This run uses the IHP SG13G2 PDK with a modified .lib file. The gates' delay, capacitance and power values were changed, so the results differ from those of the original IHP SG13G2. The other PDK files (.lef, .gds, wire RC) are unchanged.

===== config.mk =====
export PLATFORM = ihp-sg13g2
export DESIGN_NAME = spi_flash_dma
export DESIGN_NICKNAME = d
export VERILOG_FILES = /design/src/rtl/spi_flash_dma_pkg.sv /design/src/rtl/spi_flash_dma.sv
export SDC_FILE = /design/constraint.sdc
export NUM_CORES = 1
export LEC_CHECK = 0
export BUFFER_PORTS_ARGS = -buffer_cell sg13g2_buf_2
export CAP_MARGIN = 0
export CORE_ASPECT_RATIO = 0.9
export CORE_MARGIN = 25
export CORE_UTILIZATION = 45
export CTS_CLUSTER_SIZE = 8
export DETAILED_ROUTE_END_ITERATION = 8
export LIB_FILES = /design/modified/sg13g2_stdcell_typ_1p20V_25C.lib
export PLACE_DENSITY = 0.73
export SLEW_MARGIN = 20
export SYNTH_ARGS = -nofsm -noshare
export SYNTH_HDL_FRONTEND = slang
export SYNTH_SLANG_ARGS = --single-unit

===== constraint.sdc =====
create_clock -name clk -period 2.4 [get_ports clk]
set_clock_uncertainty 0.05 [all_clocks]
set_input_delay 0.48 -clock clk [delete_from_list [all_inputs] [get_ports clk]]
set_output_delay 0.48 -clock clk [all_outputs]
set_load 0.05 [all_outputs]

===== src/rtl/spi_flash_dma_pkg.sv =====
// Shared definitions for the SPI flash to memory DMA: spi register map,
// transfer width codes and control-register field positions.
package spi_flash_dma_pkg;

  localparam int unsigned SPI_AW = 2;

  localparam logic [SPI_AW-1:0] DATAREG = 2'd0;
  localparam logic [SPI_AW-1:0] IMMDATA = 2'd1;
  localparam logic [SPI_AW-1:0] CTRLREG = 2'd2;

  typedef enum logic [1:0] {
    BYTE   = 2'd0,
    HALF   = 2'd1,
    TRIPLE = 2'd2,
    WORD   = 2'd3
  } xfer_width_e;

  localparam int unsigned CTRL_SS_LSB        = 8;
  localparam int unsigned CTRL_SS_MSB        = 9;
  localparam int unsigned CTRL_ENDIAN_BIT    = 16;
  localparam int unsigned CTRL_SS_ACTIVE_BIT = 24;

  // Assemble a spi control-register value from its fields.
  function automatic logic [31:0] ctrl_word(input logic [1:0]  ss,
                                            input logic        big_endian,
                                            input logic        ss_active,
                                            input xfer_width_e width);
    logic [31:0] w;
    w = '0;
    w[1:0] = width;
    w[CTRL_SS_MSB:CTRL_SS_LSB] = ss;
    w[CTRL_ENDIAN_BIT] = big_endian;
    w[CTRL_SS_ACTIVE_BIT] = ss_active;
    return w;
  endfunction

endpackage


===== src/rtl/spi_flash_dma.sv =====
// Copies word_count 32-bit words from SPI flash into memory: configures the
// spi block, issues a read command, then streams captured words to memory.
module spi_flash_dma
  import spi_flash_dma_pkg::*;
#(
  parameter logic [1:0] FLASH_SS = 2'd0,
  parameter logic [7:0] CMD_READ = 8'h03
) (
  input  logic        clk,
  input  logic        reset,
  input  logic        start,
  input  logic [23:0] flash_addr,
  input  logic [31:0] mem_base,
  input  logic [15:0] word_count,
  input  logic        swap,
  input  logic        abort,
  output logic        busy,
  output logic        done,
  output logic        spi_select,
  output logic        spi_rd,
  output logic [3:0]  spi_we,
  output logic [1:0]  spi_addr,
  output logic [31:0] spi_wdata,
  input  logic [31:0] spi_rdata,
  input  logic        spi_wbusy,
  input  logic        spi_rbusy,
  output logic        mem_we,
  output logic [31:0] mem_addr,
  output logic [31:0] mem_wdata,
  input  logic        mem_ready
);

  typedef enum logic [2:0] {IDLE, CFG, CMD, RD, MEMWR, RELEASE, FIN} state_e;

  state_e      state, state_n;
  logic [23:0] faddr_q, faddr_n;
  logic [15:0] remain_q, remain_n;
  logic        swap_q, swap_n;
  logic        discard_q, discard_n;
  logic        abort_q, abort_n;
  logic [31:0] maddr_n, mwdata_n;
  logic        busy_n, done_n, sel_n, rd_n, mem_we_n;
  logic [3:0]  we_n;
  logic [1:0]  saddr_n;
  logic [31:0] swdata_n;

  // Next state and next register values; outputs are decoded from the next
  // state so that each registered output is valid for the whole state.
  always_comb begin
    state_n   = state;
    faddr_n   = faddr_q;
    remain_n  = remain_q;
    swap_n    = swap_q;
    discard_n = discard_q;
    abort_n   = abort_q | (abort & (state != IDLE));
    maddr_n   = mem_addr;
    mwdata_n  = mem_wdata;
    busy_n    = busy;
    done_n    = 1'b0;

    case (state)
      IDLE: begin
        if (start) begin
          faddr_n   = flash_addr;
          maddr_n   = mem_base;
          remain_n  = word_count;
          swap_n    = swap;
          discard_n = 1'b1;
          abort_n   = 1'b0;
          busy_n    = 1'b1;
          state_n   = (word_count == 16'd0) ? FIN : CFG;
        end
      end
      CFG:     state_n = CMD;
      CMD:     if (!spi_wbusy) state_n = RD;
      RD: begin
        // The first capture is the echo of the command transfer.
        if (!spi_rbusy) begin
          if (discard_q) begin
            discard_n = 1'b0;
            state_n   = abort_n ? RELEASE : RD;
          end else begin
            mwdata_n = spi_rdata;
            state_n  = abort_n ? RELEASE : MEMWR;
          end
        end
      end
      MEMWR: begin
        if (mem_ready) begin
          maddr_n  = mem_addr + 32'd1;
          remain_n = remain_q - 16'd1;
          state_n  = (remain_q == 16'd1 || abort_n) ? RELEASE : RD;
        end
      end
      RELEASE: state_n = FIN;
      FIN: begin
        busy_n  = 1'b0;
        done_n  = 1'b1;
        state_n = IDLE;
      end
      default: state_n = IDLE;
    endcase

    sel_n    = 1'b0;
    rd_n     = 1'b0;
    we_n     = 4'b0000;
    saddr_n  = '0;
    swdata_n = '0;
    mem_we_n = 1'b0;
    case (state_n)
      CFG: begin
        sel_n    = 1'b1;
        saddr_n  = CTRLREG;
        we_n     = 4'b1111;
        swdata_n = ctrl_word(FLASH_SS, ~swap_n, 1'b1, WORD);
      end
      CMD: begin
        sel_n    = 1'b1;
        saddr_n  = DATAREG;
        we_n     = 4'b1111;
        swdata_n = {CMD_READ, faddr_n};
      end
      RD: begin
        sel_n   = 1'b1;
        rd_n    = 1'b1;
        saddr_n = DATAREG;
      end
      MEMWR: mem_we_n = 1'b1;
      RELEASE: begin
        sel_n    = 1'b1;
        saddr_n  = CTRLREG;
        we_n     = 4'b1000;
        swdata_n = ctrl_word(FLASH_SS, ~swap_n, 1'b0, WORD);
      end
      default: ;
    endcase
  end

  // State, datapath and output registers.
  always_ff @(posedge clk) begin
    if (reset) begin
      state      <= IDLE;
      faddr_q    <= '0;
      remain_q   <= '0;
      swap_q     <= 1'b0;
      discard_q  <= 1'b0;
      abort_q    <= 1'b0;
      busy       <= 1'b0;
      done       <= 1'b0;
      spi_select <= 1'b0;
      spi_rd     <= 1'b0;
      spi_we     <= '0;
      spi_addr   <= '0;
      spi_wdata  <= '0;
      mem_we     <= 1'b0;
      mem_addr   <= '0;
      mem_wdata  <= '0;
    end else begin
      state      <= state_n;
      faddr_q    <= faddr_n;
      remain_q   <= remain_n;
      swap_q     <= swap_n;
      discard_q  <= discard_n;
      abort_q    <= abort_n;
      busy       <= busy_n;
      done       <= done_n;
      spi_select <= sel_n;
      spi_rd     <= rd_n;
      spi_we     <= we_n;
      spi_addr   <= saddr_n;
      spi_wdata  <= swdata_n;
      mem_we     <= mem_we_n;
      mem_addr   <= maddr_n;
      mem_wdata  <= mwdata_n;
    end
  end

endmodule


===== ihp-sg13g2_excerpts/config.mk =====
# From ihp-sg13g2/config.mk (excerpt)
# A value set with ?= is a default, which the design's own settings replace.
export DONT_USE_CELLS += \
sg13g2_lgcp_1 \
sg13g2_sighold \
sg13g2_slgcp_1 \
sg13g2_dfrbp_2
export MIN_ROUTING_LAYER    ?= Metal2
export MAX_ROUTING_LAYER    ?= Metal5

===== ihp-sg13g2_excerpts/tech.lef =====
# From ihp-sg13g2/lef/sg13g2_tech.lef (excerpt)
LAYER Metal1
  TYPE ROUTING ;
  DIRECTION HORIZONTAL ;
  PITCH 0.42 ;
  WIDTH 0.16 ;
END Metal1
LAYER Metal2
  TYPE ROUTING ;
  DIRECTION VERTICAL ;
  PITCH 0.48 ;
  WIDTH 0.20 ;
END Metal2
LAYER Metal3
  TYPE ROUTING ;
  DIRECTION HORIZONTAL ;
  PITCH 0.42 ;
  WIDTH 0.20 ;
END Metal3
LAYER Metal4
  TYPE ROUTING ;
  DIRECTION VERTICAL ;
  PITCH 0.48 ;
  WIDTH 0.20 ;
END Metal4
LAYER Metal5
  TYPE ROUTING ;
  DIRECTION HORIZONTAL ;
  PITCH 0.42 ;
  WIDTH 0.20 ;
END Metal5
# From ihp-sg13g2/lef/sg13g2_stdcell.lef (excerpt)
SITE CoreSite
  CLASS CORE ;
  SIZE 0.48 BY 3.78 ;
END CoreSite

===== ihp-sg13g2_excerpts/setRC.tcl =====
# From ihp-sg13g2/setRC.tcl (excerpt)
# Resistance in kohm and capacitance in pF, per um of wire. Final timing uses extracted values instead.
set_layer_rc -layer Metal2 -resistance 2.53519E-03 -capacitance 1.69121E-04
set_layer_rc -layer Metal3 -resistance 1.54329E-03 -capacitance 1.82832E-04
set_layer_rc -layer Metal4 -resistance 6.31424E-04 -capacitance 1.66454E-04
set_layer_rc -layer Metal5 -resistance 6.84051E-04 -capacitance 8.57431E-05
set_wire_rc -signal -resistance 2.07259E-03 -capacitance 1.73072E-04
set_wire_rc -clock -resistance 2.48603E-03 -capacitance 1.44812E-04

===== ihp-sg13g2_excerpts/modified/cells.lib =====
/* Modified .lib (not the original IHP SG13G2 values) */
/* Excerpt of the modified library that the flow read. It holds, for a selection of cell families,
   the type with the most total area after synthesis of the first run. It also covers part of the
   worst setup path after synthesis of the first run. Some of that path's arcs have their delay
   table, with only the index points near the path's slews and loads. Further tables are examples,
   with their first few index points only. Other cells, attributes and tables are omitted. */
/* /design/modified/sg13g2_stdcell_typ_1p20V_25C.lib (modified) */
library (sg13g2_stdcell_typ_1p20V_25C) {
  delay_model : table_lookup;
  capacitive_load_unit (1,pf);
  leakage_power_unit : "1pW";
  time_unit : "1ns";
  voltage_unit : "1V";
  nom_voltage : 1.2;
  power_lut_template (POWER_7x7ds1) {
    variable_1 : input_transition_time;
    variable_2 : total_output_net_capacitance;
  }
  lu_table_template (TIMING_DELAY_7x7ds1) {
    variable_1 : input_net_transition;
    variable_2 : total_output_net_capacitance;
  }
  power_lut_template (passive_POWER_7x1ds1) {
    variable_1 : input_transition_time;
  }
  cell (sg13g2_a21oi_1) {
    area : 9.072;
    cell_leakage_power : 64.1071;
    pin (Y) {
      direction : "output";
      function : "!((A1*A2)+B1)";
      max_capacitance : 0.3;
      internal_power () {
        related_pin : "B1";
        rise_power (POWER_7x7ds1) {
          index_1 ("0.0186, 0.0966, 0.174");
          index_2 ("0.001, 0.0234, 0.039");
          values ( \
            "0.00231502, 0.00277691, 0.0027343", \
            "0.00225366, 0.00252001, 0.00256959", \
            "0.00241263, 0.00244099, 0.00250241" \
          );
        }
      }
    }
    pin (A1) {
      direction : "input";
      capacitance : 0.00313448;
    }
    pin (A2) {
      direction : "input";
      capacitance : 0.00317147;
    }
    pin (B1) {
      direction : "input";
      capacitance : 0.00299342;
    }
  }
  cell (sg13g2_a21oi_2) {
    area : 14.5152;
    pin (Y) {
      direction : "output";
      function : "!((A1*A2)+B1)";
      max_capacitance : 0.6;
      timing () {
        related_pin : "A2";
        timing_sense : negative_unate;
        timing_type : combinational;
        cell_rise (TIMING_DELAY_7x7ds1) {
          index_1 ("0.0186, 0.0966");
          index_2 ("0.001, 0.0468");
          values ( \
            "0.0535452, 0.195009", \
            "0.082476, 0.229799" \
          );
        }
      }
    }
    pin (A1) {
      direction : "input";
      capacitance : 0.00604556;
    }
    pin (A2) {
      direction : "input";
      capacitance : 0.00632349;
    }
    pin (B1) {
      direction : "input";
      capacitance : 0.00586571;
    }
  }
  cell (sg13g2_and2_1) {
    area : 9.072;
    cell_leakage_power : 115.592;
    pin (X) {
      direction : "output";
      function : "(A*B)";
      max_capacitance : 0.3;
      timing () {
        related_pin : "A";
        timing_sense : positive_unate;
        timing_type : combinational;
        cell_rise (TIMING_DELAY_7x7ds1) {
          index_1 ("0.0186, 0.0966");
          index_2 ("0.001, 0.0234");
          values ( \
            "0.0981203, 0.199921", \
            "0.145761, 0.249003" \
          );
        }
      }
    }
    pin (A) {
      direction : "input";
      capacitance : 0.00226288;
    }
    pin (B) {
      direction : "input";
      capacitance : 0.00225715;
    }
  }
  cell (sg13g2_buf_1) {
    area : 7.2576;
    cell_leakage_power : 118.039;
    pin (X) {
      direction : "output";
      function : "A";
      max_capacitance : 0.3;
    }
    pin (A) {
      direction : "input";
      capacitance : 0.00178808;
    }
  }
  cell (sg13g2_buf_8) {
    area : 23.5872;
    pin (X) {
      direction : "output";
      function : "A";
      max_capacitance : 2.4;
      timing () {
        related_pin : "A";
        timing_sense : positive_unate;
        timing_type : combinational;
        cell_fall (TIMING_DELAY_7x7ds1) {
          index_1 ("0.0186, 0.0966");
          index_2 ("0.001, 0.1872");
          values ( \
            "0.0731273, 0.149157", \
            "0.11623, 0.193663" \
          );
        }
      }
    }
    pin (A) {
      direction : "input";
      capacitance : 0.00676697;
    }
  }
  cell (sg13g2_dfrbpq_1) {
    area : 48.9888;
    cell_leakage_power : 449.254;
    pin (Q) {
      direction : "output";
      function : "IQ";
      max_capacitance : 0.3;
      timing () {
        related_pin : "CLK";
        timing_sense : non_unate;
        timing_type : rising_edge;
        cell_rise (TIMING_DELAY_7x7ds1) {
          index_1 ("0.0186, 0.0966");
          index_2 ("0.039, 0.0648");
          values ( \
            "0.368172, 0.468071", \
            "0.421356, 0.520758" \
          );
        }
      }
    }
    pin (CLK) {
      direction : "input";
      capacitance : 0.00193878;
      internal_power () {
        rise_power (passive_POWER_7x1ds1) {
          index_1 ("0.0186, 0.0966");
          values ( \
            "0.0152446, 0.0147115" \
          );
        }
      }
    }
    pin (D) {
      direction : "input";
      capacitance : 0.000993734;
    }
    pin (RESET_B) {
      direction : "input";
      capacitance : 0.00356066;
    }
    ff (IQ,IQN) {
      clear : "RESET_B'";
      clocked_on : "CLK";
      next_state : "D";
    }
  }
  cell (sg13g2_inv_1) {
    area : 5.4432;
    cell_leakage_power : 56.7029;
    pin (Y) {
      direction : "output";
      function : "!(A)";
      max_capacitance : 0.3;
      timing () {
        related_pin : "A";
        timing_sense : negative_unate;
        timing_type : combinational;
        cell_rise (TIMING_DELAY_7x7ds1) {
          index_1 ("0.0186, 0.0966, 0.174");
          index_2 ("0.001, 0.0234, 0.039");
          values ( \
            "0.0326979, 0.134986, 0.203738", \
            "0.0633351, 0.202533, 0.274024", \
            "0.0786403, 0.256038, 0.335867" \
          );
        }
      }
    }
    pin (A) {
      direction : "input";
      capacitance : 0.00278143;
    }
  }
  cell (sg13g2_mux2_1) {
    area : 18.144;
    cell_leakage_power : 133.023;
    pin (X) {
      direction : "output";
      function : "(!S*A0)+(S*A1)";
      max_capacitance : 0.3;
      timing () {
        related_pin : "A0";
        timing_sense : positive_unate;
        timing_type : combinational;
        cell_rise (TIMING_DELAY_7x7ds1) {
          index_1 ("0.0186, 0.0966");
          index_2 ("0.001, 0.0234");
          values ( \
            "0.0909821, 0.172309", \
            "0.13188, 0.213591" \
          );
        }
      }
    }
    pin (A0) {
      direction : "input";
      capacitance : 0.00264152;
    }
    pin (A1) {
      direction : "input";
      capacitance : 0.00274038;
    }
    pin (S) {
      direction : "input";
      capacitance : 0.00479779;
    }
  }
  cell (sg13g2_nand2_1) {
    area : 7.2576;
    cell_leakage_power : 45.4975;
    pin (Y) {
      direction : "output";
      function : "!(A*B)";
      max_capacitance : 0.3;
      internal_power () {
        related_pin : "B";
        rise_power (POWER_7x7ds1) {
          index_1 ("0.0186, 0.0966");
          index_2 ("0.001, 0.0234");
          values ( \
            "0.00268541, 0.00288852", \
            "0.0024754, 0.00270112" \
          );
        }
      }
    }
    pin (A) {
      direction : "input";
      capacitance : 0.00207787;
    }
    pin (B) {
      direction : "input";
      capacitance : 0.00214425;
    }
  }
  cell (sg13g2_nand4_1) {
    area : 10.8864;
    pin (Y) {
      direction : "output";
      function : "!(A*B*C*D)";
      max_capacitance : 0.3;
      timing () {
        related_pin : "B";
        timing_sense : negative_unate;
        timing_type : combinational;
        cell_fall (TIMING_DELAY_7x7ds1) {
          index_1 ("0.0186, 0.0966");
          index_2 ("0.001, 0.0234, 0.039");
          values ( \
            "0.108971, 0.381273, 0.568444", \
            "0.14857, 0.430274, 0.618363" \
          );
        }
      }
    }
    pin (A) {
      direction : "input";
      capacitance : 0.00206714;
    }
    pin (B) {
      direction : "input";
      capacitance : 0.00216744;
    }
    pin (C) {
      direction : "input";
      capacitance : 0.00218093;
    }
    pin (D) {
      direction : "input";
      capacitance : 0.00215952;
    }
  }
  cell (sg13g2_nor2_1) {
    area : 7.2576;
    cell_leakage_power : 78.7773;
    pin (Y) {
      direction : "output";
      function : "!(A+B)";
      max_capacitance : 0.3;
    }
    pin (A) {
      direction : "input";
      capacitance : 0.00231092;
    }
    pin (B) {
      direction : "input";
      capacitance : 0.00221849;
    }
  }
  cell (sg13g2_nor4_2) {
    area : 21.7728;
    pin (Y) {
      direction : "output";
      function : "!(A+B+C+D)";
      max_capacitance : 0.6;
      timing () {
        related_pin : "A";
        timing_sense : negative_unate;
        timing_type : combinational;
        cell_rise (TIMING_DELAY_7x7ds1) {
          index_1 ("0.0186, 0.0966, 0.174");
          index_2 ("0.001, 0.0468, 0.078");
          values ( \
            "0.139005, 0.482643, 0.713117", \
            "0.170825, 0.51515, 0.746452", \
            "0.191642, 0.539567, 0.771132" \
          );
        }
      }
    }
    pin (A) {
      direction : "input";
      capacitance : 0.00437675;
    }
    pin (B) {
      direction : "input";
      capacitance : 0.00434504;
    }
    pin (C) {
      direction : "input";
      capacitance : 0.00431077;
    }
    pin (D) {
      direction : "input";
      capacitance : 0.00420582;
    }
  }
  cell (sg13g2_o21ai_1) {
    area : 9.072;
    cell_leakage_power : 74.7176;
    pin (Y) {
      direction : "output";
      function : "!((A1+A2)*B1)";
      max_capacitance : 0.3;
      timing () {
        related_pin : "A1";
        timing_sense : negative_unate;
        timing_type : combinational;
        cell_rise (TIMING_DELAY_7x7ds1) {
          index_1 ("0.0186, 0.0966");
          index_2 ("0.001, 0.0234, 0.039");
          values ( \
            "0.0561469, 0.187847, 0.278027", \
            "0.0800926, 0.215067, 0.305484" \
          );
        }
      }
    }
    pin (A1) {
      direction : "input";
      capacitance : 0.00279839;
    }
    pin (A2) {
      direction : "input";
      capacitance : 0.0027727;
    }
    pin (B1) {
      direction : "input";
      capacitance : 0.00266399;
    }
  }
  cell (sg13g2_or3_1) {
    area : 12.7008;
    cell_leakage_power : 96.3192;
    pin (X) {
      direction : "output";
      function : "(A+B+C)";
      max_capacitance : 0.3;
    }
    pin (A) {
      direction : "input";
      capacitance : 0.00204944;
    }
    pin (B) {
      direction : "input";
      capacitance : 0.00199683;
    }
    pin (C) {
      direction : "input";
      capacitance : 0.00189843;
    }
  }
  cell (sg13g2_or4_1) {
    area : 14.5152;
    pin (X) {
      direction : "output";
      function : "(A+B+C+D)";
      max_capacitance : 0.3;
      timing () {
        related_pin : "A";
        timing_sense : positive_unate;
        timing_type : combinational;
        cell_fall (TIMING_DELAY_7x7ds1) {
          index_1 ("0.0186, 0.0966, 0.174");
          index_2 ("0.001, 0.0234");
          values ( \
            "0.158376, 0.232298", \
            "0.180634, 0.254538", \
            "0.196689, 0.271125" \
          );
        }
      }
    }
    pin (A) {
      direction : "input";
      capacitance : 0.0020444;
    }
    pin (B) {
      direction : "input";
      capacitance : 0.00197275;
    }
    pin (C) {
      direction : "input";
      capacitance : 0.00194687;
    }
    pin (D) {
      direction : "input";
      capacitance : 0.00188201;
    }
  }
  cell (sg13g2_tiehi) {
    area : 7.2576;
    cell_leakage_power : 53.4208;
    pin (L_HI) {
      direction : "output";
      function : "1";
    }
  }
}

The following results are with the modified .lib, not the original.
# --- Word level (Yosys, flattened, before mapping) ---
# Index checks and enable logic that the tools add are counted.
totals:
  regBits: 153
  out_inout_bits: 107
  wordCells: 85
  in_bits: 112
op_classes:
  bitwise: 5
  n_addsub: 2
  reduce_logical: 14
  mux: 33
  n_eq_ne: 15
op_table:
  columns: ["op", "count"]
  rows:
  - ["26-bit case mux with 3 select lines", 1]
  - ["32-bit 2-to-1 mux", 2]
  - ["32-bit case mux with 2 select lines", 1]
  - ["24-bit 2-to-1 mux", 2]
  - ["32-bit by 1-bit adder with 32-bit output, second input constant", 1]
  - ["16-bit 2-to-1 mux", 2]
  - ["16-bit case mux with 2 select lines", 1]
  - ["3-bit 2-to-1 mux", 8]
  - ["3-bit case mux with 6 select lines", 1]
  - ["16-bit by 1-bit equality test with 1-bit output, second input constant", 1]
  - ["16-bit logical NOT", 1]
  - ["16-bit by 1-bit subtractor with 16-bit output, second input constant", 1]
  - ["3-bit equality test, second input constant", 5]
  - ["3-bit by 2-bit equality test with 1-bit output, second input constant", 4]
  - ["1-bit 2-to-1 mux", 11]
  - ["3-bit AND reduction", 3]
  - ["4-bit case mux with 2 select lines", 1]
  - ["3-bit by 1-bit equality test with 1-bit output, second input constant", 2]
  - ["2-bit != test, second input constant", 3]
  - ["2-bit nonzero test", 3]
  - ["1-bit case mux with 2 select lines", 2]
  - ["2-bit OR reduction", 2]
  - ["4-bit OR reduction", 1]
  - ["3-bit logical NOT", 1]
  - ["other kinds (7)", 9]

# --- Longest topological paths before layout ---
# Gate-level depths: netlist of the first run.
depth:
  depth_word: 10
  ltp_mapped: 10
  depth_no_buf: 6

# --- Worst setup path before layout of the first run ---
# Ideal clock, no wire load.
synth_timing:
  path_type: "flip-flop to flip-flop"
  from: "register mem_addr[1]"
  to: "register mem_addr[29]"
  arrival_ns: 1.912
  setup_ns: 0.175
  required_time_ns: 2.175
  n_path_buf: 3
  path_stages_with_launch: 10
  synth_period_minus_slack_ns: 2.137
  setup_slack_ns: 0.263
  path_cell_list: "dfrbpq_1 > buf_8 > nand4_1 > buf_4 > or4_1 > buf_8 > nor4_2 > nand4_1 > nor2b_1 > a21oi_2"
synth_via:
  elab_chain_len: 3
synth_lines:
  columns: ["element", "line", "rtl"]
  rows:
  - ["from (decl)", "spi_flash_dma.sv:28", "output logic [31:0] mem_addr,"]
  - ["from (signal assigned)", "spi_flash_dma.sv:173", "mem_addr <= maddr_n;"]
  - ["32-bit by 1-bit adder with 32-bit output", "spi_flash_dma.sv:90", "maddr_n = mem_addr + 32'd1;"]
  - ["32-bit 2-to-1 mux", "spi_flash_dma.sv:89", "if (mem_ready) begin"]
  - ["32-bit case mux with 2 select lines", "spi_flash_dma.sv:61", "case (state)"]
# No other way between the ends. The select of a mux whose other input is x is not followed.
# A chain may end at the register's enable or synchronous reset.

# --- Worst setup path after layout of the first run ---
layout_timing:
  from: "register mem_addr[1]"
  to: "register mem_addr[23]"
# The elaborated chain is that of the path after synthesis.

# --- The excerpt's cells in the synthesized netlist of the first run ---
synth_cells_by_type:
  columns: ["cell", "count", "total_area_um2"]
  rows:
  - ["dfrbpq_1", 143, 7005.4]
  - ["nand2_1", 156, 1132.2]
  - ["a21oi_1", 101, 916.3]
  - ["buf_1", 66, 479.0]
  - ["o21ai_1", 49, 444.5]
  - ["nor2_1", 56, 406.4]
  - ["and2_1", 34, 308.4]
  - ["mux2_1", 10, 181.4]
  - ["nand4_1", 10, 108.9]
  - ["nor4_2", 5, 108.9]
  - ["buf_8", 3, 70.8]
  - ["inv_1", 13, 70.8]
  - ["or3_1", 2, 25.4]
  - ["a21oi_2", 1, 14.5]
  - ["or4_1", 1, 14.5]
  - ["tiehi", 1, 7.3]
  - ["types not in the excerpt (18)", 180, 1989.6]
  - ["all cells", 831, 13284.3]

# --- Cell delays on the worst setup path before layout of the first run ---
# Ideal clock, no wire load.
synth_launch:
  path_type: "flip-flop to flip-flop"
  launch_clock_arrival_ns: 0.0000
synth_path_arcs:
  columns: ["cell", "pins", "edge_in_out", "in_slew_ns", "output_load_pF", "cell_delay_ns"]
  rows:
  - ["dfrbpq_1", "CLK -> Q", "rise -> rise", 0.0000, 0.0569, 0.4248]
  - ["buf_8", "A -> X", "rise -> rise", 0.3298, 0.0138, 0.1850]
  - ["nand4_1", "B -> Y", "rise -> fall", 0.0412, 0.0028, 0.1425]
  - ["buf_4", "A -> X", "fall -> fall", 0.1561, 0.0132, 0.1480]
  - ["or4_1", "A -> X", "fall -> fall", 0.0356, 0.0066, 0.1819]
  - ["buf_8", "A -> X", "fall -> fall", 0.0480, 0.0242, 0.0989]
  - ["nor4_2", "A -> Y", "fall -> rise", 0.0297, 0.0206, 0.2909]
  - ["nand4_1", "D -> Y", "rise -> fall", 0.3108, 0.0017, 0.2381]
  - ["nor2b_1", "B_N -> Y", "fall -> fall", 0.1187, 0.0062, 0.1390]
  - ["a21oi_2", "A2 -> Y", "fall -> rise", 0.0448, 0.0010, 0.0632]
synth_capture:
  arrival_ns: 1.9123
  required_time_ns: 2.1752
  setup_slack_ns: 0.2629

The following results are with the modified .lib, not the original.
==> metrics, run 1 <==
outcome finished, violations left; crit end category flop; worst-path fanout max 8; Seq cells post-synth 143; overall power 8990 uW; switching share of power 0.143; cell count of the worst reg-to-reg path 7; area delta synth->final 34.1%; Post-Syn Instances 831; CP delay by family, top simple AND/OR/NAND/NOR gates; warnings from Yosys 1; ant diodes 0; Internal 7700 uW; Final ANT Viol Nets 0; critical path, cell by cell nand4_1, or4_1, buf_1, nor4_2, nand3b_1, a21o_1, a21oi_1; Logic pwr share 0.093; hold depth 3; IO Count 219; critical path data arrival time 2300 ps; HPWL after DPL ~26 mm; failing checks max-fanout violations; pins over their fanout limit 1; Initial Util 0.464; number of global-route vias before repair 7132; reg-to-reg endpoint mem_addr[23]$_SDFFE_PP0P_; sequential power share 0.535; Root Buffer buf_8; CTS tree built; post-synth cell types 34; Hold Crit Class in2reg; max incr delay on CP 360 ps; post-cts sizing count 0; Rows 42; Crit path required time 2570 ps; startpoint type of the worst setup path flop; Avg Inst Size Synth 16.0 um2; # setup viols final 0; Bufs and invs on worst path 1; Final Max Tran Viols 0; Port Buffers around 210; clock buffer depth 3; GRT overflow 0; Worst-Skew Late Latency 410 ps; slowest stage cell, crit path nand4_1; sequential cell area fraction in the yosys report 0.527; Reg2Reg Launch Point mem_addr[1]$_SDFFE_PP0P_; GRT Util Overall 0.0869; Reg clk slew, reported paths 30 ps; die area 49200 um2; CTS hold repair buffers 0; Pre-antenna DRT Iters 4; Slew headroom 0.818; WS Path Type reg2reg; power density cells 505 nW/um2; RSZ-0062 raised after global routing false; number of buffers created by CTS 49; ratio of cells with drive above 1 in the final layout 0.232; Net Sw Power 1280 uW; Tmin final 2130 ps; vias per cell 5.52; hold path startpoint spi_rdata[29]; post-CTS setup buffer count 0; largest net degree at the start of global routing 17; die height 213 um; period utilization 0.889; Worst VDD drop 0.00968 V; most common cell after layout, fill and taps aside buf_2; clock sinks 143; final RePlAce weighted congestion between 0.5 and 0.6; Iter 0 DRT Violations 330; core area 28700 um2; total wire length 32.7 mm; setup slack, reg-to-reg 270 ps; number of tapcells 0; Leak Pwr 0.709 uW; clock group share of total power 0.372; global-route wire length before repair a little under 50 mm; final hold violations 0; Max-cap violations 0; Worst-Margin Slew 456 ps; initial antenna violation count 0; routed via count roughly 6900; DR WL/cell about 26 um; # DRC 0; fmax 469 MHz; number of H-tree levels 5; DIE WIDTH 231 um; post-synthesis cell area 13300 um2; setup TNS after final layout 0 ps; most frequent cells in the layout 233 x buf_2, 156 x nand2_1, 143 x dfrbpq_1, 143 x tiehi, 101 x a21oi_1; Endpoint, Worst Hold mem_wdata[29]$_SDFFE_PP0P_; # nets final around 1400
## metal layers
layer / global-route usage / vias up / wire [um]
Metal1: - / 3641 / -
Metal2: 0.211 / 3113 / 17000
Metal3: 0.143 / 173 / 14700
Metal4: 0.000444 / 0 / 1000
Metal5: 0 / - / 0
## power groups by stage
| stage | Combinational (uW) | Clock (uW) | Sequential [uW] |
|---|---|---|---|
| after floorplan | 428 | 0 | 4970 |
| after global routing | 914 | 3490 | 4820 |
| after CTS | 838 | 3370 | 4810 |
| final | 840 | 3340 | 4810 |
| after global placement | 826 | 0 | 4840 |
| after detailed placement | 832 | 0 | 4850 |
## final cells by class
class / count / area (um2)
clock buffer: 64 / 1640
tie: 150 / 1090
multi-input combinational: 586 / 5450
inverter: 13 / 70.8
timing repair buffer: 298 / 2560
sequential: 143 / 7010
fill: 1545 / 10800
## state kept, by name, indices dropped and copies added, names as in the netlist, 2 cells and up
name / flops
faddr_q: 24
mem_addr: 32
mem_wdata: 32
remain_q: 16
spi_wdata: 25
spi_we: 2
state: 3
## per-stage QoR
step	utilization	setup slack, ps	instance area [um2]	cells	hold slack [ps]
floorplan	-	263	14400	979	304
global placement	0.565	251	16200	1190	339
detailed placement	0.565	205	16200	1190	336
CTS	0.622	268	17800	1254	217
global route	0.622	17.3	17800	1254	183
finish	0.622	267	17800	1254	238
## kinds of logic after synthesis
family / count (synthesis) / share of synthesized area
buffers and inverters: 100 / 0.0611
muxes: 10 / 0.0137
DFF: 143 / 0.527
other: 2 / 0.00109
and+or+nand+nor: 364 / 0.236
AOI/OAI and AO/OA: 212 / 0.161
## synth_stat cells
| library cell | number | area [um2] |
|---|---|---|
| a21o_1 | 28 | 356 |
| a21oi_1 | 101 | 916 |
| a21oi_2 | 1 | 14.5 |
| a221oi_1 | 13 | 189 |
| a22oi_1 | 20 | 217 |
| and2_1 | 34 | 308 |
| and3_1 | 7 | 88.9 |
| and4_1 | 5 | 72.6 |
| buf_1 | 66 | 479 |
| buf_2 | 13 | 118 |
| buf_4 | 5 | 72.6 |
| buf_8 | 3 | 70.8 |
| dfrbpq_1 | 143 | 7010 |
| inv_1 | 13 | 70.8 |
| mux2_1 | 10 | 181 |
| nand2_1 | 156 | 1130 |
| nand2_2 | 1 | 10.9 |
| nand2b_1 | 12 | 109 |
| nand3_1 | 17 | 154 |
| nand3b_1 | 9 | 114 |
| nand4_1 | 10 | 109 |
| nor2_1 | 56 | 406 |
| nor2_2 | 1 | 10.9 |
| nor2b_1 | 5 | 45.4 |
| nor3_1 | 25 | 227 |
| nor3_2 | 1 | 16.3 |
| nor4_1 | 15 | 163 |
| nor4_2 | 5 | 109 |
| o21ai_1 | 49 | 445 |
| or2_1 | 2 | 18.1 |
| or3_1 | 2 | 25.4 |
| or4_1 | 1 | 14.5 |
| tiehi | 1 | 7.26 |
| tielo | 1 | 7.26 |
## worst min-delay path: cells and delay by family
kind            cells  cell delay (ps)
compound gates      1               50
buf+inv             1               60
simple gates        1               50
## how the worst max path moves through the flow
| stage | startpoint | to | slack (ps) | cells after the start |
|---|---|---|---|---|
| after global placement | abort | spi_wdata[18]$_SDFF_PP0_ | 250 | 9 |
| after CTS | state[0]$_SDFF_PP0_ | mem_wdata[25]$_SDFFE_PP0P_ | 270 | 7 |
| after global routing | mem_addr[1]$_SDFFE_PP0P_ | mem_addr[14]$_SDFFE_PP0P_ | 20 | 7 |
| final | mem_addr[1]$_SDFFE_PP0P_ | mem_addr[23]$_SDFFE_PP0P_ | 270 | 7 |
| after detailed placement | abort | spi_wdata[17]$_SDFF_PP0_ | 210 | 9 |
| after floorplan | mem_addr[1]$_SDFFE_PP0P_ | mem_addr[29]$_SDFFE_PP0P_ | 260 | 9 |
Note: power is estimated with default switching activity, not from simulation.
==> inputs of run 2 (changes only) <==
CORE_MARGIN = 20   (was 25)
The following results are with the modified .lib, not the original.
==> run 2 against run 1 <==
Effect of this change: the flow still finishes with violations (max-fanout violations); hold slack better by 12 ps; critical path depth unchanged; routed wire length down 2.3%; flip-flop and latch count unchanged; worst setup slack worse by 1.9 ps; clock-buffer cell count unchanged; utilization up 0.095 points; register-to-register slack about the same; sequential share of layout area down 0.060 points; combinational power about the same; via count down 1.2%; clock power about the same; critical path type unchanged; critical endpoint is now mem_addr[18]$_SDFFE_PP0P_.
==> metrics, run 2 (synthesis gave the netlist of run 1 again) <==
outcome finished, violations left (unchanged); failing checks max-fanout violations (unchanged); fmax 468 MHz (was 469 MHz); startpoint type of the worst setup path flop (unchanged); die area 44900 um2 (was 49200 um2); period utilization 0.890 (was 0.889); Final Max Tran Viols 0 (unchanged); setup slack, reg-to-reg 260 ps (was 270 ps); total wire length 31.9 mm (was 32.7 mm); critical path data arrival time 2300 ps (about the same); GRT overflow 0 (unchanged); # DRC 0 (unchanged); Cell Count, Final, Fillers Out 1258 (was 1254); post-cts sizing count 0 (unchanged); # nets final 1357 (was 1353); Leak Pwr 0.709 uW (about the same); Worst-Skew Late Latency 400 ps (was 410 ps); number of global-route vias before repair 7093 (was 7132); reg-to-reg endpoint mem_addr[18]$_SDFFE_PP0P_ (was mem_addr[23]$_SDFFE_PP0P_); number of tapcells 0 (unchanged); Tmin final 2140 ps (was 2130 ps); Final ANT Viol Nets 0 (unchanged); Rows 42 (unchanged); CTS hold repair buffers 0 (unchanged); Pre-antenna DRT Iters 5 (was 4); HPWL after DPL 25.3 mm (was 25.9 mm); Reg2Reg Launch Point mem_addr[0]$_SDFFE_PP0P_ (was mem_addr[1]$_SDFFE_PP0P_); Worst VDD drop 0.00728 V (was 0.00968 V); final RePlAce weighted congestion 0.548 (was 0.562); Reg area 7010 um2 (unchanged); Slew headroom 0.818 (about the same); post-CTS setup buffer count 0 (unchanged); hold path startpoint spi_rdata[12] (was spi_rdata[29]); IO Count 219 (unchanged); clock sinks 143 (unchanged); setup TNS after final layout 0 ps (unchanged); initial antenna violation count 0 (unchanged); Crit path required time 2570 ps (about the same); Max-cap violations 0 (unchanged); routed via count 6847 (was 6927); worst-path fanout max 8 (unchanged); DIE WIDTH 221 um (was 231 um); global-route wire length before repair 48.8 mm (was 49.5 mm); Hold Crit Class in2reg (unchanged); clock buffer depth 3 (unchanged); largest registers mem_addr (32), mem_wdata (32), spi_wdata (25) (unchanged); Reg clk slew, reported paths 30 ps (about the same); GRT Util Overall 0.0940 (was 0.0869); die height 203 um (was 213 um); Worst-Margin Slew 455 ps (was 456 ps); vias per cell 5.44 (was 5.52); final hold violations 0 (unchanged); largest net degree at the start of global routing 17 (unchanged); number of buffers created by CTS 49 (unchanged); ratio of cells with drive above 1 in the final layout 0.231 (was 0.232); area delta synth->final 34.3% (was 34.1%); WS Path Type reg2reg (unchanged); DR WL/cell 25.4 um (was 26.1 um); most frequent cells in the layout 232 x buf_2, 156 x nand2_1, 143 x dfrbpq_1, 143 x tiehi, 101 x a21oi_1 (was 233 x buf_2, 156 x nand2_1, 143 x dfrbpq_1, 143 x tiehi, 101 x a21oi_1); power density cells 504 nW/um2 (was 505 nW/um2); Initial Util 0.464 (unchanged); final hold slack 251 ps (was 238 ps); Port Buffers 211 (unchanged); RSZ-0062 raised after global routing false (unchanged); cell count of the worst reg-to-reg path 7 (unchanged); core area 28700 um2 (unchanged); hold depth 3 (unchanged); ant diodes 0 (unchanged); crit end category flop (unchanged); area of the multi-input gates 5450 um2 (unchanged); Iter 0 DRT Violations 289 (was 330); Root Buffer buf_8 (unchanged); pins over their fanout limit 1 (unchanged); Layout fillers 1531 (was 1545); # setup viols final 0 (unchanged); Worst Setup SP mem_addr[0]$_SDFFE_PP0P_ (was mem_addr[1]$_SDFFE_PP0P_); most common cell after layout, fill and taps aside buf_2 (unchanged); Endpoint, Worst Hold mem_wdata[12]$_SDFFE_PP0P_ (was mem_wdata[29]$_SDFFE_PP0P_); CTS tree built (unchanged); cell count after placement 1194 (was 1190); number of H-tree levels 5 (unchanged)
run 2: changes by cell type in the layout (fill, tap and decap cells not counted):
cell,delta
buf_1,+5
buf_2,-1
run 2: area by class of cell:
class                      count  share of cell area
inverter                      13             0.00397
clock buffer                  64              0.0919
multi-input combinational    586               0.306
tie                          150              0.0610
timing repair buffer         302               0.145
sequential                   143               0.393
run 2: through the flow:
step	util	area, um2	total power, uW	setup WS [ps]
after floorplan	-	14400	5400	263
after detailed placement	0.566	16200	5680	226
after CTS	0.623	17800	9020	256
after global routing	0.623	17800	9250	68.4
final	0.623	17800	9000	265
after global placement	0.566	16200	5670	252
run 2: routing by layer:
| layer | share of wire | global-route usage | wire (um) | vias to the layer above |
|---|---|---|---|---|
| Metal2 | 0.52 | 0.230 | 16600 | 3062 |
| Metal1 | - | - | - | 3660 |
| Metal4 | 0.022 | 0 | 710 | 0 |
| Metal5 | 0 | 0 | 0 | - |
| Metal3 | 0.46 | 0.153 | 14600 | 125 |
run 2: power breakdown:
part | switching (uW) | internal (uW) | total (uW)
sequential | 67.7 | 4740 | 4810
clock | 720 | 2630 | 3350
combinational | 503 | 335 | 837
run 2: worst max-delay path by stage:
stage / depth (start not counted) / to / slack [ps]
2_1_floorplan: 9 / mem_addr[29]$_SDFFE_PP0P_ / 260
3_3_place_gp: 8 / spi_wdata[10]$_SDFF_PP0_ / 250
3_5_place_dp: 8 / spi_wdata[3]$_SDFF_PP0_ / 230
4_1_cts: 8 / mem_wdata[6]$_SDFFE_PP0P_ / 260
5_1_grt: 8 / mem_wdata[8]$_SDFFE_PP0P_ / 70
6_report: 7 / mem_addr[18]$_SDFFE_PP0P_ / 260
run 2: worst max-delay path: stages (launching register included):
cell      delay [ps]
dfrbpq_1         250
buf_1            170
and4_1           320
nand4_1          330
nor4_1           350
nand4_1          260
nand3_1          130
a21oi_1           90
==> inputs of run 3 (changes only) <==
clock period = 2.04 ns   (was 2.4 ns; I/O delays follow)
The following results are with the modified .lib, not the original.
==> run 3 against run 2 <==
Effect of this change: the flow still finishes with violations (max-fanout violations); sequential power increased by 17%; power increased by 18%; utilization increased by 0.91 points; critical path type unchanged; largest power group unchanged; highest routed layer unchanged.
==> metrics, run 3 (synthesis gave the netlist of run 1 again) <==
CP delay by family, top simple AND/OR/NAND/NOR gates (unchanged); crit end category flop (unchanged); HPWL after DPL 25.4 mm (was 25.3 mm); die area 44900 um2 (unchanged); Crit path required time 2230 ps (was 2570 ps); number of global-route vias before repair 7126 (was 7093); startpoint type of the worst setup path flop (unchanged); Worst-Margin Slew 351 ps (was 455 ps); Reg area 7020 um2 (was 7010 um2); power density cells 587 nW/um2 (was 504 nW/um2); Worst-Skew Late Latency 400 ps (about the same); Rows 42 (unchanged); largest registers mem_addr (32), mem_wdata (32), spi_wdata (25) (unchanged); final RePlAce weighted congestion 0.542 (was 0.548); most common cell after layout, fill and taps aside buf_2 (unchanged); slowest stage cell, crit path nor3_1 (was nor4_1); outcome finished, violations left (unchanged); CTS tree built (unchanged); ant diodes 0 (unchanged); Logic pwr share 0.097 (was 0.093); critical path, cell by cell nand4_1, buf_2, or4_1, nor3_1, nand2_1, mux2_1, a21o_1 (was buf_1, and4_1, nand4_1, nor4_1, nand4_1, nand3_1, a21oi_1); clock sinks 143 (unchanged); Tmin final 1910 ps (was 2140 ps); Pre-antenna DRT Iters 4 (was 5); die height 203 um (unchanged); Bufs and invs on worst path 1 (unchanged); area of the multi-input gates 5470 um2 (was 5450 um2); Reg clk slew, reported paths 30 ps (about the same); Final ANT Viol Nets 0 (unchanged); Worst VDD drop 0.00819 V (was 0.00728 V); GRT overflow 0 (unchanged); number of tapcells 0 (unchanged); switching share of power 0.144 (was 0.143); GRT Util Overall 0.0938 (was 0.0940); Initial Util 0.464 (unchanged); number of H-tree levels 5 (unchanged); clock buffer depth 3 (unchanged); DR WL/cell 24.9 um (was 25.4 um); total wire length 32.1 mm (was 31.9 mm); final hold slack 171 ps (was 251 ps); routed via count 6925 (was 6847); Final Max Tran Viols 0 (unchanged); ratio of cells with drive above 1 in the final layout 0.236 (was 0.231); max incr delay on CP 330 ps (was 350 ps); post-route cell area 18100 um2 (was 17800 um2); Hold Crit Class in2reg (unchanged); RSZ-0062 raised after global routing true (was false); Max-cap violations 0 (unchanged); area delta synth->final 36.3% (was 34.3%); Port Buffers 211 (unchanged); initial antenna violation count 0 (unchanged); # nets final 1388 (was 1357); failing checks max-fanout violations (unchanged); fmax 523 MHz (was 468 MHz); critical path data arrival time 2110 ps (was 2300 ps); Root Buffer buf_8 (unchanged); # DRC 0 (unchanged); Iter 0 DRT Violations 302 (was 289); # setup viols final 0 (unchanged); post-placement cell area 16400 um2 (was 16200 um2); DIE WIDTH 221 um (unchanged); WS Path Type reg2reg (unchanged); Net Sw Power 1530 uW (was 1290 uW); Layout fillers 1517 (was 1531); most frequent cells in the layout 237 x buf_2, 156 x nand2_1, 143 x tiehi, 137 x dfrbpq_1, 111 x buf_1 (was 232 x buf_2, 156 x nand2_1, 143 x dfrbpq_1, 143 x tiehi, 101 x a21oi_1); IO Count 219 (unchanged); vias per cell 5.37 (was 5.44); pins over their fanout limit 1 (unchanged); core area 28700 um2 (unchanged); number of buffers created by CTS 49 (unchanged); largest net degree at the start of global routing 17 (unchanged); global-route wire length before repair 48.6 mm (was 48.8 mm); Slew headroom 0.860 (was 0.818); final hold violations 0 (unchanged); Internal 9090 uW (was 7700 uW); sequential power share 0.532 (was 0.534); Leak Pwr 0.698 uW (was 0.709 uW); worst-path fanout max 7 (was 8); period utilization 0.938 (was 0.890); clock group share of total power 0.372 (was 0.373)
## run 3: worst paths after layout
kind,startpoint,to,slack [ps],depth (start not counted)
setup / recovery,mem_addr[3]$_SDFFE_PP0P_,mem_addr[27]$_SDFFE_PP0P_,130,7
hold / removal,spi_rdata[23],mem_wdata[23]$_SDFFE_PP0P_,170,3
setup reg to reg,mem_addr[3]$_SDFFE_PP0P_,mem_addr[27]$_SDFFE_PP0P_,130,7
hold reg to reg,remain_q[5]$_SDFFE_PP0P_,remain_q[5]$_SDFFE_PP0P_,340,2
## run 3: routing by layer
layer,routed length [um],GRT usage
Metal2,16900,0.230
Metal4,703,0.000972
Metal5,0,0
Metal3,14500,0.152
## run 3: layout make-up
cell class / instances / area share
inverter: 13 / 0.00391
clock buffer: 64 / 0.0906
tie: 150 / 0.0601
timing repair buffer: 333 / 0.156
sequential: 143 / 0.388
multi-input combinational: 586 / 0.302
## run 3: what timing repair did
item / 4_1_cts / 5_1_grt
gates resized for setup: 0 / 3
hold buffers: 0 / 0
setup buffers: 0 / 4
setup endpoints to repair: 0 / 22
## run 3: power by group through the flow
stage	Combinational, uW	Sequential [uW]	Clock (uW)
after floorplan	503	5850	0
after global placement	1010	5690	0
after detailed placement	1010	5700	0
after CTS	1020	5650	3970
after global routing	1120	5660	4120
final	1030	5650	3950
## run 3: stage by stage
step / power, uW / std cells / setup slack (ps) / TNS, ps / util
after floorplan: 6360 / 979 / 5.66 / 0 / -
after global placement: 6700 / 1220 / 98.8 / 0 / 0.573
after detailed placement: 6710 / 1221 / 47.9 / 0 / 0.573
after CTS: 10600 / 1285 / 116 / 0 / 0.630
after global routing: 10900 / 1289 / -14.8 / -17.9 / 0.632
final: 10600 / 1289 / 127 / 0 / 0.632
## run 3: tightest hold or removal path, stage by stage
cell and delay, ps:
buf_2 60, nand2_1 50, a21oi_1 50
